`config.mk`:
```
export PLATFORM = ihp-sg13g2
export DESIGN_NAME = muldiv_unit
export DESIGN_NICKNAME = d
export VERILOG_FILES = /design/src/rtl/muldiv_unit.sv
export SDC_FILE = /design/constraint.sdc
export NUM_CORES = 1
export LEC_CHECK = 0
export BUFFER_PORTS_ARGS = -buffer_cell sg13g2_buf_4
export CAP_MARGIN = 20
export CORE_MARGIN = 17
export CORE_UTILIZATION = 60
export DETAILED_ROUTE_END_ITERATION = 10
export GPL_TIMING_DRIVEN = 0
export HOLD_SLACK_MARGIN = 0.1
export PLACE_DENSITY = 0.79
export SYNTH_ARGS = -nofsm -noshare
export SYNTH_HDL_FRONTEND = slang
export SYNTH_SLANG_ARGS = --single-unit
```
`constraint.sdc`:
```
create_clock -name clk -period 3.6 [get_ports clk]
set_input_delay 0.54 -clock clk [delete_from_list [all_inputs] [get_ports clk]]
set_output_delay 0.54 -clock clk [all_outputs]
set_load 0.05 [all_outputs]
```
`src/rtl/muldiv_unit.sv`:
```
// Multi-cycle RV32M multiply/divide unit. A right-shifting shift-add
// multiplier and a restoring divider share the hi/lo working registers and a
// single iteration counter, so every operation has the same latency.
module muldiv_unit #(
  parameter int unsigned XLEN = 32
) (
  input  logic            clk,
  input  logic            reset,
  input  logic            start,
  input  logic [2:0]      op,
  input  logic [XLEN-1:0] a,
  input  logic [XLEN-1:0] b,
  input  logic [4:0]      rd_in,
  output logic            busy,
  output logic            done,
  output logic [XLEN-1:0] result,
  output logic [4:0]      rd_out,
  output logic            we_out
);

  localparam int unsigned CW = $clog2(XLEN + 1);

  typedef enum logic [1:0] {S_IDLE, S_CALC, S_DONE} state_t;

  state_t            state_q, state_d;
  logic [CW-1:0]     cnt_q, cnt_d;
  logic [2:0]        op_q, op_d;
  logic [4:0]        rd_q, rd_d;
  logic [4:0]        rd_out_q, rd_out_d;
  logic [XLEN-1:0]   hi_q, hi_d;      // mul: product high half / div: partial remainder
  logic [XLEN-1:0]   lo_q, lo_d;      // mul: multiplier then product low / div: dividend then quotient
  logic [XLEN-1:0]   opnd_q, opnd_d;  // mul: multiplicand magnitude / div: divisor
  logic [XLEN-1:0]   result_q, result_d;
  logic [XLEN-1:0]   spec_val_q, spec_val_d;
  logic              neg_q, neg_d;
  logic              spec_q, spec_d;

  // Operand conditioning at issue time
  logic              a_sgn, b_sgn, start_neg;
  logic [XLEN-1:0]   a_mag, b_mag;

  // Per-iteration datapath
  logic [XLEN:0]     mul_sum;
  logic [XLEN:0]     div_shift, div_diff;

  // Final result formation
  logic [2*XLEN-1:0] prod_fix;
  logic [XLEN-1:0]   mul_res, div_raw, div_res, fin_res;

  // Decode which operands are signed and the sign the result must carry
  always_comb begin
    a_sgn = 1'b0;
    b_sgn = 1'b0;
    case (op)
      3'b001, 3'b100, 3'b110: begin
        a_sgn = a[XLEN-1];
        b_sgn = b[XLEN-1];
      end
      3'b010:  a_sgn = a[XLEN-1];
      default: ;
    endcase
    a_mag     = a_sgn ? -a : a;
    b_mag     = b_sgn ? -b : b;
    // REM follows the dividend only; every other signed op uses the XOR
    start_neg = a_sgn ^ (b_sgn & (op != 3'b110));
  end

  assign mul_sum   = {1'b0, hi_q} + (lo_q[0] ? {1'b0, opnd_q} : '0);
  assign div_shift = {hi_q, lo_q[XLEN-1]};
  // A set top bit means the trial subtraction borrowed: restore
  assign div_diff  = div_shift - {1'b0, opnd_q};

  assign prod_fix  = neg_q ? -{hi_q, lo_q} : {hi_q, lo_q};
  assign mul_res   = (op_q[1:0] == 2'b00) ? prod_fix[XLEN-1:0] : prod_fix[2*XLEN-1:XLEN];
  assign div_raw   = op_q[1] ? hi_q : lo_q;
  assign div_res   = neg_q ? -div_raw : div_raw;
  assign fin_res   = op_q[2] ? (spec_q ? spec_val_q : div_res) : mul_res;

  // Next-state and datapath updates for IDLE -> CALC -> DONE
  always_comb begin
    state_d    = state_q;
    cnt_d      = cnt_q;
    op_d       = op_q;
    rd_d       = rd_q;
    rd_out_d   = rd_out_q;
    hi_d       = hi_q;
    lo_d       = lo_q;
    opnd_d     = opnd_q;
    result_d   = result_q;
    spec_val_d = spec_val_q;
    neg_d      = neg_q;
    spec_d     = spec_q;
    case (state_q)
      S_IDLE: begin
        if (start) begin
          op_d       = op;
          rd_d       = rd_in;
          neg_d      = start_neg;
          spec_d     = op[2] && (b == '0);
          spec_val_d = op[1] ? a : '1;
          cnt_d      = CW'(XLEN);
          hi_d       = '0;
          lo_d       = op[2] ? a_mag : b_mag;
          opnd_d     = op[2] ? b_mag : a_mag;
          state_d    = S_CALC;
        end
      end
      S_CALC: begin
        if (cnt_q != '0) begin
          cnt_d = cnt_q - CW'(1);
          if (op_q[2]) begin
            if (div_diff[XLEN]) begin
              hi_d = div_shift[XLEN-1:0];
              lo_d = {lo_q[XLEN-2:0], 1'b0};
            end else begin
              hi_d = div_diff[XLEN-1:0];
              lo_d = {lo_q[XLEN-2:0], 1'b1};
            end
          end else begin
            hi_d = mul_sum[XLEN:1];
            lo_d = {mul_sum[0], lo_q[XLEN-1:1]};
          end
        end else begin
          result_d = fin_res;
          rd_out_d = rd_q;
          state_d  = S_DONE;
        end
      end
      S_DONE:  state_d = S_IDLE;
      default: state_d = S_IDLE;
    endcase
  end

  // State register with synchronous reset
  always_ff @(posedge clk) begin
    if (reset) begin
      state_q    <= S_IDLE;
      cnt_q      <= '0;
      op_q       <= '0;
      rd_q       <= '0;
      rd_out_q   <= '0;
      hi_q       <= '0;
      lo_q       <= '0;
      opnd_q     <= '0;
      result_q   <= '0;
      spec_val_q <= '0;
      neg_q      <= 1'b0;
      spec_q     <= 1'b0;
    end else begin
      state_q    <= state_d;
      cnt_q      <= cnt_d;
      op_q       <= op_d;
      rd_q       <= rd_d;
      rd_out_q   <= rd_out_d;
      hi_q       <= hi_d;
      lo_q       <= lo_d;
      opnd_q     <= opnd_d;
      result_q   <= result_d;
      spec_val_q <= spec_val_d;
      neg_q      <= neg_d;
      spec_q     <= spec_d;
    end
  end

  assign busy   = (state_q != S_IDLE);
  assign done   = (state_q == S_DONE);
  assign we_out = done && (rd_out_q != '0);
  assign result = result_q;
  assign rd_out = rd_out_q;

endmodule

```
Yosys cells after proc, flatten, opt, wreduce, memory -nomap -nowiden
Index checks and enable logic that the tools add are counted.
{ "totals": {"reg_bits": 183, "latch_bits": 0, "ramBits": 0, "mem_bits_ro": 0, "inputBits": 75, "out_inout_bits": 40, "word_cells": 77, "n_memories": 0} }
{ "op_classes": {"n_addsub": 7, "mul": 0, "n_div": 0, "order_cmp": 0, "eq_ne": 10, "shifts": 0, "muxes": 30, "bitwise_logic": 3, "n_reduce_logical": 15} }
{ "op_table": {"columns": ["cell", "n"], "rows": [
  ["32-bit two-way mux", 18],
  ["32-bit case mux with 2 select lines", 2],
  ["32-bit negator", 3],
  ["64-bit two-way mux", 1],
  ["64-bit negator", 1],
  ["32-bit by 32-bit adder with 33-bit output", 1],
  ["33-bit by 32-bit subtractor with 33-bit output", 1],
  ["32-bit zero test", 1],
  ["6-bit two-way mux", 2],
  ["6-bit case mux with 2 select lines", 1],
  ["3-bit equality test (second input constant)", 2],
  ["2-bit != test (second input constant)", 3],
  ["2-bit AND reduction", 3],
  ["6-bit nonzero test", 1],
  ["6-bit by 1-bit subtractor with 6-bit output (second input constant)", 1],
  ["5-bit nonzero test", 1],
  ["2-bit zero test", 2],
  ["2-bit two-way mux", 2],
  ["2-bit case mux with 2 select lines", 1],
  ["2-bit nonzero test", 2],
  ["4-bit OR reduction", 1],
  ["3-bit by 1-bit equality test with 1-bit output (second input constant)", 1],
  ["3-bit by 2-bit equality test with 1-bit output (second input constant)", 1],
  ["1-bit two-way mux", 3],
  ["9 further kinds", 10]
]} }

Depth between registers and ports, before layout
Gate-level depths: netlist of the first run.
{ "logic_depth": {"ltp_word": 7, "depth_mapped": 22} }

Least setup slack after synthesis of the first run
OpenSTA, ideal clock, no wires.
{ "synth_path": {"kind": "input port to flip-flop", "startpoint": "input a[0]", "endpoint": "register lo_q[31]", "t_arrival_ps": 2855, "t_required_ps": 3476, "path_slack_ps": 622, "path_stages": 21, "n_path_buf": 6, "path_cell_list": "buf_4 > or4_1 > buf_2 > nor4_2 > nand3b_1 > buf_2 > nor4_2 > nand4_1 > buf_2 > nor4_2 > and3_1 > buf_2 > nand3_1 > or4_1 > or2_1 > buf_2 > nor3_2 > o21ai_1 > mux2_1 > mux2_1 > a21oi_1"} }
{ "synth_between": {"elab_chain_len": 5} }
{ "synth_rtl": {"columns": ["element", "line_no", "source"], "rows": [
  ["start, declared", "11", "input logic [XLEN-1:0] a,"],
  ["32-bit negator", "62", "a_mag = a_sgn ? -a : a;"],
  ["32-bit two-way mux", "62", null],
  ["32-bit two-way mux", "103", "lo_d = op[2] ? a_mag : b_mag;"],
  ["32-bit two-way mux", "95", "if (start) begin"],
  ["32-bit case mux with 2 select lines", "93", "case (state_q)"],
  ["end signal, assigned", "156", "lo_q <= lo_d;"],
  ["end, declared", "31", "logic [XLEN-1:0] lo_q, lo_d;"]
]} }
No other way between the ends. The select of a mux whose other input is x is not followed.
A chain may end at the register's enable or synchronous reset.

Worst setup path after layout of the first run
{ "layout_path": {"startpoint": "register lo_q[0]", "endpoint": "register result_q[10], in the netlist result[10]"} }
{ "layout_between": {"elab_chain_len": 5, "elab_cells_between_ends": 8, "classes_between": "add/sub (2); mux (6)"} }
{ "layout_rtl": {"columns": ["element", "line_no", "source"], "rows": [
  ["32-bit two-way mux", "75", "assign div_raw = op_q[1] ? hi_q : lo_q;"],
  ["32-bit negator", "76", "assign div_res = neg_q ? -div_raw : div_raw;"],
  ["32-bit two-way mux", "76", null],
  ["32-bit two-way mux", "77", "assign fin_res = op_q[2] ? (spec_q ? spec_val_q : div_res) : mul_res;"],
  ["32-bit two-way mux (*)", "77", null],
  ["end signal, assigned", "158", "result_q <= result_d;"],
  ["end, declared", "33", "logic [XLEN-1:0] result_q, result_d;"]
]} }
Mark *: on every way between the ends. The rest lies on a longest branch, timed or not.

==> metrics.txt, run 1 <==
Seq pwr share=0.419; Netlist cell types=38; Routed Metal2 length=43.3 mm; MaxCap Viol Count=0; WP buf/inv=8; First DRT Iteration DRCs=2400; H-tree depth=5; Min Clock Period, post-route=3.48 ns; most used cell along the critical path=buf_1; Die Area=73200 um2; DR WL Metal4=17.8 mm; Worst Path Arrival=3.73 ns; P&R area growth vs syn=17.4%; Yosys reg bits=183; worst reg2reg endpoint=result[10]; Antenna Nets Post-Route=0; worst setup path startpoint=lo_q[0]; placer congestion estimate=0.576; worst skew pair latency=0.39 ns; most frequent cells in the layout=450 x buf_1, 381 x nor2_1, 313 x nand2_1, 303 x o21ai_1, 285 x a21oi_1; Clock power frac=0.285; Crit. End Element=flip-flop; Hold Crit Depth=2; Die W=271 um; Num CTS Buffers=49; power density over cell area=184 nW/um2; Hold Buf Count CTS=0; Max Slew Vio Count=0; Initial Utilization=0.606; die height=271 um; Final setup viols=0; sw frac=0.302; grt ovf=0; CP cell instances=buf_16 > buf_2 > or3_1 > buf_4 > nor4_2 > nand4_1 > nor4_2 > buf_8 > nand3_1 > buf_1 > or3_1 > buf_1 > or2_1 > buf_1 > nor2_1 > nand3b_1 > buf_1 > o21ai_1 > xnor2_1 > a21oi_1 > o21ai_1 > nor2_1 > nor3_1; sequential area share after synthesis=0.267; DRC=0; Leak=1190 nW; CP max stage delay=0.31 ns; Setup CP Type=flip-flop to flip-flop; Post-DP HPWL=89.6 mm; CTS Sinks=183; Root Driver=buf_8; drt total wl=107 mm; clock edge transition at the registers on the reported setup and hold paths=0.03 ns; initial antenna violation count=0; failing checks=max-fanout violations; Placement Cell Area=37800 um2; fillcell total=2840; worst path required time=3.85 ns; nets@finish=3382; pins over their fanout limit=1; CP delay by family, top=simple AND/OR/NAND/NOR gates; Tot Pwr=0.00725 W; predominant post-synthesis flop cell=dfrbpq_1; first-pass GRT wire length=155 mm; critical hold path startpoint=result[2]; Critical Path Source Type=flip-flop; Comb power frac=0.296; FF-to-FF Start=lo_q[0]; WL/cell=32.4 um; number of global-route vias before repair=20600; hold_ws=0.291 ns; slew margin rel.=0.807; worst slew pin tran=0.483 ns; worst vdd ir=4.48 mV; CP max-delay cell=o21ai_1; CTS tree=built; CTS Buffer Depth=3; n_taps=0; core area=55300 um2; R2R Setup Slk=0.12 ns; Design Area, Final=39400 um2; Worst Skew=0.0100 ns; Initial DRT Pass Iterations=5; synthesized area=33600 um2; largest net degree at the start of global routing=17; routed wl Metal3=45.1 mm; commonest non-fill, non-tap cell in the layout=buf_1; Synth Instances=2773; # rows=62; RSZ-0062 raised after global routing=no; Ys Warns=1; Total GRT Usage=0.189; R2R cell count=23; Vias/cell=6.73; Mean Syn Cell Area=12.1 um2; via count=22300; largest fanout on the critical path=8; io pins=115; Max Freq=287 MHz; ant diodes=0; worst hold path type=flip-flop to flip-flop; internal power=0.00506 W; # port buffers=100; Hold Fails Final Rpt=0; hold endpoint=result[2]; share of cells above drive strength 1=0.0794; run status=finished with violations; P_sw=0.00219 W; period utilization=0.968
[synthesized netlist by cell type, types with 36 or more instances]
| cell | instances | share of area |
|---|---|---|
| nand2b_1 | 65 | 0.018 |
| buf_2 | 50 | 0.014 |
| inv_1 | 89 | 0.014 |
| a221oi_1 | 38 | 0.016 |
| nand3_1 | 45 | 0.012 |
| xnor2_1 | 155 | 0.067 |
| and2_1 | 38 | 0.010 |
| dfrbpq_1 | 183 | 0.27 |
| or2_1 | 53 | 0.014 |
| nor2_1 | 381 | 0.082 |
| nand2_1 | 313 | 0.068 |
| xor2_1 | 83 | 0.036 |
| a21oi_1 | 285 | 0.077 |
| o21ai_1 | 303 | 0.082 |
| mux2_1 | 77 | 0.042 |
| nand3b_1 | 36 | 0.014 |
| a22oi_1 | 73 | 0.024 |
| nor3_1 | 60 | 0.016 |
| buf_1 | 267 | 0.058 |
[worst reg2reg max path: stages, from the launching register on]
cell and delay, ns:
dfrbpq_1 0.20, buf_16 0.09, buf_2 0.13, or3_1 0.18, buf_4 0.09, nor4_2 0.16, nand4_1 0.28, nor4_2 0.19
buf_8 0.13, nand3_1 0.06, buf_1 0.13, or3_1 0.15, buf_1 0.17, or2_1 0.15, buf_1 0.09, nor2_1 0.09
nand3b_1 0.10, buf_1 0.12, o21ai_1 0.12, xnor2_1 0.11, a21oi_1 0.11, o21ai_1 0.31, nor2_1 0.09, nor3_1 0.09
[sequential cells by signal, indices dropped and copies added, names as in the netlist]
| signal | flops |
|---|---|
| rd_q | 5 |
| spec_q | 1 |
| op_q | 3 |
| neg_q | 1 |
| cnt_q | 6 |
| spec_val_q | 32 |
| lo_q | 32 |
| hi_q | 32 |
| result | 32 |
| rd_out | 5 |
| opnd_q | 32 |
| state_q | 2 |
[power by group through the flow]
| stage | sequential, W | clock (W) | combinational [W] |
|---|---|---|---|
| global route | 0.00304 | 0.00215 | 0.00228 |
| CTS | 0.00303 | 0.00205 | 0.00206 |
| global placement | 0.00306 | 0 | 0.00189 |
| detailed placement | 0.00306 | 0 | 0.00205 |
| floorplan | 0.00309 | 0 | 0.00129 |
| finish | 0.00304 | 0.00207 | 0.00215 |
[through the flow]
| stage | worst slack, ns | util | instances | setup TNS [ns] |
|---|---|---|---|---|
| finish | 0.116 | 0.712 | 3314 | 0 |
| global route | 0.00772 | 0.712 | 3314 | 0 |
| CTS | 0.0221 | 0.711 | 3313 | 0 |
| detailed placement | -0.643 | 0.683 | 3255 | -5.41 |
| global placement | 0.192 | 0.657 | 3055 | 0 |
| floorplan | 0.622 | - | 2955 | 0 |
[cells by family (layout without fill, tap and decap cells)]
logic type | count (synthesis) | count (layout) | synth area share
and+or+nand+nor | 1118 | 1118 | 0.280
xor gates and xnor gates | 238 | 238 | 0.103
DFF | 183 | 183 | 0.267
AOI/OAI and AO/OA | 724 | 724 | 0.209
other | 1 | 183 | 0.000216
buffers and inverters | 431 | 790 | 0.0993
muxes | 78 | 78 | 0.0422
[final cells by class]
type                       instances  area [um2]  share of cell area
inverter                          89         484              0.0123
multi-input combinational       2158       21300               0.540
buffer                           342        2850              0.0723
sequential                       183        8960               0.227
clock buffer                      49        1500              0.0382
tie                              183        1330              0.0337
clock inverter                     9        49.0             0.00124
timing repair buffer             301        2960              0.0751
[repair_timing]
| action | in CTS | in global routing |
|---|---|---|
| setup endpoints to repair | 24 | 31 |
| hold endpoints to repair | 0 | 0 |
| resized for setup | 10 | 11 |
| setup buffers | 0 | 1 |
| pin swaps | 2 | 4 |
[layer usage]
metal,track usage,share of wire
Metal2,0.426,0.40
Metal3,0.287,0.42
Metal4,0.0585,0.17
Metal5,0.00458,0.012
[worst max path at each step]
stage            endpoint  cells past startpoint
3_3_place_gp      lo_q[0]                     19
4_1_cts         result[0]                     21
3_5_place_dp    result[0]                     21
6_report       result[10]                     23
5_1_grt           lo_q[0]                     22
2_1_floorplan    lo_q[31]                     21
Power figures use the tool's default switching activity.
==> run 2, diff against run 1 <==
--- a/config.mk
+++ b/config.mk
@@ -7,7 +7,8 @@
 export LEC_CHECK = 0
 export BUFFER_PORTS_ARGS = -buffer_cell sg13g2_buf_4
 export CAP_MARGIN = 20
-export CORE_MARGIN = 17
+export CORE_ASPECT_RATIO = 0.6
+export CORE_MARGIN = 20
 export CORE_UTILIZATION = 60
 export DETAILED_ROUTE_END_ITERATION = 10
 export GPL_TIMING_DRIVEN = 0
==> run 2 against run 1 <==
Effect of this change:
- largest cell class unchanged
- count of clock-buffer cells in the layout is the same
- the run ends with max-fanout violations, negative setup slack unresolved
- critical path type unchanged
- fmax is 6.0% lower
- register-to-register slack worse by 0.22 ns
==> metrics.txt, run 2 (synthesis results as in run 1) <==
largest net degree at the start of global routing=17; io pins=115; Min Clock Period, post-route=3.71 ns; core area=54200 um2; worst skew pair latency=0.31 ns; fillcell total=2662; period utilization=1.03; commonest non-fill, non-tap cell in the layout=buf_1; Max Slew Vio Count=0; CTS Buffer Depth=3; ant diodes=0; # port buffers=100; initial antenna violation count=0; slew margin rel.=0.796; Die W=345 um; CTS Sinks=183; Hold Fails Final Rpt=0; Worst Path Arrival=3.88 ns; grt ovf=0; Initial DRT Pass Iterations=5; clock edge transition at the registers on the reported setup and hold paths=0.02 ns; min setup slack post-route=-0.107 ns; CTS tree=built; Num CTS Buffers=49; share of cells above drive strength 1=0.0803; P&R area growth vs syn=19.6%; setup TNS=-0.346 ns; nets@finish=3382; Vias/cell=6.81; pins over their fanout limit=1; WL/cell=35.0 um; Max Freq=270 MHz; Crit. End Element=flip-flop; worst slew pin tran=0.511 ns; placer congestion estimate=0.647; Leak=1100 nW; first-pass GRT wire length=165 mm; Setup CP Type=flip-flop to flip-flop; DRC=0; Setup Slack @ Placement=-0.862 ns; RSZ-0062 raised after global routing=yes; storage element area=8960 um2; run status=finished with violations; Final setup viols=5; failing checks=max-fanout violations, negative setup slack; Layout Cells excl Fill=3314; # placed instances=3255; most frequent cells in the layout=447 x buf_1, 381 x nor2_1, 313 x nand2_1, 303 x o21ai_1, 285 x a21oi_1; drt total wl=116 mm; Total GRT Usage=0.191; Worst Skew=0.0170 ns; Hold Buf Count CTS=0; # rows=47; H-tree depth=5; Die Area=77100 um2; Multi-input gate area=21300 um2; largest fanout on the critical path=8; Initial Utilization=0.620; worst hold path type=flip-flop to flip-flop; Post-DP HPWL=96.8 mm; Root Driver=buf_16; First DRT Iteration DRCs=2208; via count=22600; MaxCap Viol Count=0; die height=223 um; power density over cell area=202 nW/um2; worst vdd ir=12.3 mV; number of global-route vias before repair=21600; Critical Path Source Type=flip-flop; n_taps=0; Antenna Nets Post-Route=0; worst path required time=3.77 ns
run 2: area by class of cell:
| class | instances | share of cell area |
|---|---|---|
| Buffer | 342 | 0.0711 |
| Clock buffer | 49 | 0.0554 |
| Clock inverter | 9 | 0.00122 |
| Inverter | 89 | 0.0121 |
| Multi-Input combinational cell | 2158 | 0.530 |
| Sequential cell | 183 | 0.223 |
| Tie cell | 183 | 0.0331 |
| Timing Repair Buffer | 301 | 0.0736 |
run 2: metal layers:
layer | GRT usage | wire, um
Metal5 | 0.0335 | 6980
Metal3 | 0.343 | 55000
Metal4 | 0.0198 | 11500
Metal2 | 0.366 | 42500
run 2: critical path: stages, from the launching register on:
cell and delay, ns:
dfrbpq_1 0.21, buf_16 0.09, buf_2 0.14, buf_2 0.15
buf_1 0.15, buf_2 0.20, buf_2 0.16, buf_2 0.17
buf_1 0.15, buf_2 0.18, buf_1 0.14, buf_2 0.19
buf_1 0.14, buf_2 0.18, buf_2 0.16, buf_4 0.18
buf_1 0.14, buf_2 0.19, a21oi_1 0.11, o21ai_1 0.34
nor2_1 0.11, nor3_1 0.09
run 2: stage by stage:
stage,hold slack (ns),util,cell area (um2),total power (W)
4_1_cts,0.290,0.740,40100,0.00796
5_1_grt,0.309,0.741,40100,0.00828
3_3_place_gp,0.281,0.671,36300,0.00496
2_1_floorplan,0.273,-,34900,0.00438
6_report,0.293,0.741,40100,0.00810
3_5_place_dp,0.286,0.698,37800,0.00515
run 2: repair_timing:
item | CTS | global route
pin swaps | 3 | 2
setup buffers | 0 | 1
gates resized for setup | 13 | 9
setup endpoints to repair | 27 | 32
run 2: worst paths after layout:
path	cells past startpoint	slack, ns	end	start
max reg2reg	21	-0.11	result[0]	lo_q[0]
min	2	0.29	rd_out[2]	rd_q[2]
max	21	-0.11	result[0]	lo_q[0]
min reg2reg	2	0.29	rd_out[2]	rd_q[2]
run 2: report_power, final:
group / internal (W) / total [W] / switching, W
logic: 0.000759 / 0.00222 / 0.00146
clock network: 0.00198 / 0.00283 / 0.000854
registers: 0.00298 / 0.00304 / 0.0000595
==> run 3, diff against run 2 <==
--- a/config.mk
+++ b/config.mk
@@ -14,6 +14,7 @@
 export GPL_TIMING_DRIVEN = 0
 export HOLD_SLACK_MARGIN = 0.1
 export PLACE_DENSITY = 0.79
+export REMOVE_ABC_BUFFERS = 1
 export SYNTH_ARGS = -nofsm -noshare
 export SYNTH_HDL_FRONTEND = slang
 export SYNTH_SLANG_ARGS = --single-unit
==> run 3 against run 2 <==
Effect of this change:
- via count is 7.3% lower
- critical path depth decreased by 1
- critical path type unchanged
- first-iteration DRC count shrank 18%
- hold slack gained 0.00098 ns
- utilization shrank 3.0 points
- final cell count decreased by 5.6%
- largest cell class unchanged
- largest power group unchanged
- combinational power is 14% lower
- sequential power is 3% higher
- the flow finishes with violations (max-fanout violations)
- clock skew decreased by 0.0037 ns
- routed wire length decreased by 16%
- fmax is 7.1% higher
==> metrics.txt, run 3 (synthesis results as in run 1) <==
share of cells above drive strength 1=0.0617; R2R cell count=20; Crit. End Element=flip-flop; period utilization=0.961; drt total wl=97.5 mm; P&R area growth vs syn=14.7%; worst slew pin tran=0.747 ns; H-tree depth=5; failing checks=max-fanout violations; Total GRT Usage=0.160; worst skew pair latency=0.31 ns; Die W=345 um; Worst Skew=0.0133 ns; Setup CP Type=flip-flop to flip-flop; Die Area=77100 um2; core area=54200 um2; most frequent cells in the layout=381 x nor2_1, 338 x buf_1, 312 x nand2_1, 303 x o21ai_1, 285 x a21oi_1; ant diodes=0; DRC=0; largest fanout on the critical path=8; CTS Buffer Depth=3; hold endpoint=rd_out[2]; Antenna Nets Post-Route=0; placer congestion estimate=0.552; die height=223 um; MaxCap Viol Count=0; WL/cell=31.2 um; Root Driver=buf_16; worst hold path type=flip-flop to flip-flop; first-pass GRT wire length=144 mm; Vias/cell=6.69; Max Freq=289 MHz; Final setup viols=0; io pins=115; number of global-route vias before repair=19900; grt ovf=0; Num CTS Buffers=49; Initial Utilization=0.620; power density over cell area=203 nW/um2; Hold Buf Count CTS=0; via count=20900; slew margin rel.=0.702; run status=finished with violations; First DRT Iteration DRCs=1803; clock edge transition at the registers on the reported setup and hold paths=0.02 ns; Min Clock Period, post-route=3.46 ns; Setup Slack @ Placement=-0.207 ns; Tot Pwr=0.00783 W; Hold Fails Final Rpt=0; Leak=1200 nW; pins over their fanout limit=1; CTS Sinks=183; Worst Path Arrival=3.65 ns; Hold Crit Depth=2; worst vdd ir=3.83 mV; R2R Setup Slk=0.14 ns; CTS tree=built; nets@finish=3197; worst path required time=3.79 ns; critical hold path startpoint=rd_q[2]; Post-DP HPWL=79.1 mm; initial antenna violation count=0; n_taps=0; Initial DRT Pass Iterations=5; min setup slack post-route=0.139 ns; # rows=47; worst reg2reg endpoint=result[11]; FF-to-FF Start=lo_q[0]; commonest non-fill, non-tap cell in the layout=nor2_1; Max Slew Vio Count=0; # port buffers=114; largest net degree at the start of global routing=17; Critical Path Source Type=flip-flop
[run 3: cell count changes in the layout (fill, tap and decap cells not counted), sizes merged]
cell,previous run,this run
buf,692,507
[run 3: layout make-up]
cell class / instances / area [um2]
tie: 183 / 1330
clock buffer: 49 / 2220
timing repair buffer: 458 / 4160
inverter: 89 / 484
clock inverter: 9 / 49.0
fill: 2647 / 15700
sequential: 183 / 8960
multi-input combinational: 2158 / 21300
[run 3: worst max-delay path, cell delays in order, from the launching register on]
cell and delay (ns):
dfrbpq_1 0.16, buf_1 0.16, buf_2 0.18, buf_2 0.16, or3_2 0.25, nor4_2 0.18
nand4_1 0.24, nor4_2 0.23, buf_1 0.13, buf_1 0.08, nand3_1 0.11, or3_1 0.25
or2_1 0.17, nor2_1 0.11, nand3b_1 0.16, o21ai_1 0.14, xor2_1 0.09, o21ai_1 0.22
o21ai_1 0.13, o21ai_1 0.10, and2_1 0.10
[run 3: timing repair]
| action | CTS | global route |
|---|---|---|
| setup buffers | 4 | 16 |
| endpoints found under the setup margin | 4 | 16 |
| resized for setup | 0 | 7 |
| pin swaps | 3 | 9 |
[run 3: how the worst max path moves through the flow]
| stage | startpoint | end | slack (ns) | cells after the start |
|---|---|---|---|---|
| 2_1_floorplan | lo_q[0] | result[31] | 0.23 | 15 |
| 3_3_place_gp | start | hi_q[29] | -1.28 | 6 |
| 3_5_place_dp | lo_q[0] | result[30] | -0.21 | 18 |
| 4_1_cts | lo_q[0] | result[11] | 0.04 | 19 |
| 5_1_grt | lo_q[0] | result[10] | -0.03 | 21 |
| 6_report | lo_q[0] | result[11] | 0.14 | 20 |
[run 3: where the power goes]
part,total (W),internal [W],switching [W]
sequential,0.00312,0.00298,0.000138
clock,0.00280,0.00198,0.000816
combinational,0.00191,0.000680,0.00123
[run 3: per-layer routing]
layer   vias to the layer above  wire (um)  share of wire  global-route usage
Metal5                        -       1340          0.014             0.00325
Metal4                      118       7910          0.081             0.00811
Metal3                     1397      49300           0.51               0.303
Metal2                     9508      39000           0.40               0.328
Metal1                     9907          -              -                   -
[run 3: metrics by stage]
stage	hold slack (ns)	TNS [ns]	instances	utilization	area [um2]
detailed placement	0.287	-0.592	3051	0.666	36000
global route	0.314	-0.0646	3129	0.711	38500
finish	0.294	0	3129	0.711	38500
CTS	0.294	0	3113	0.708	38300
global placement	0.281	-81.67	2727	0.622	33700
floorplan	0.266	0	2613	-	32000
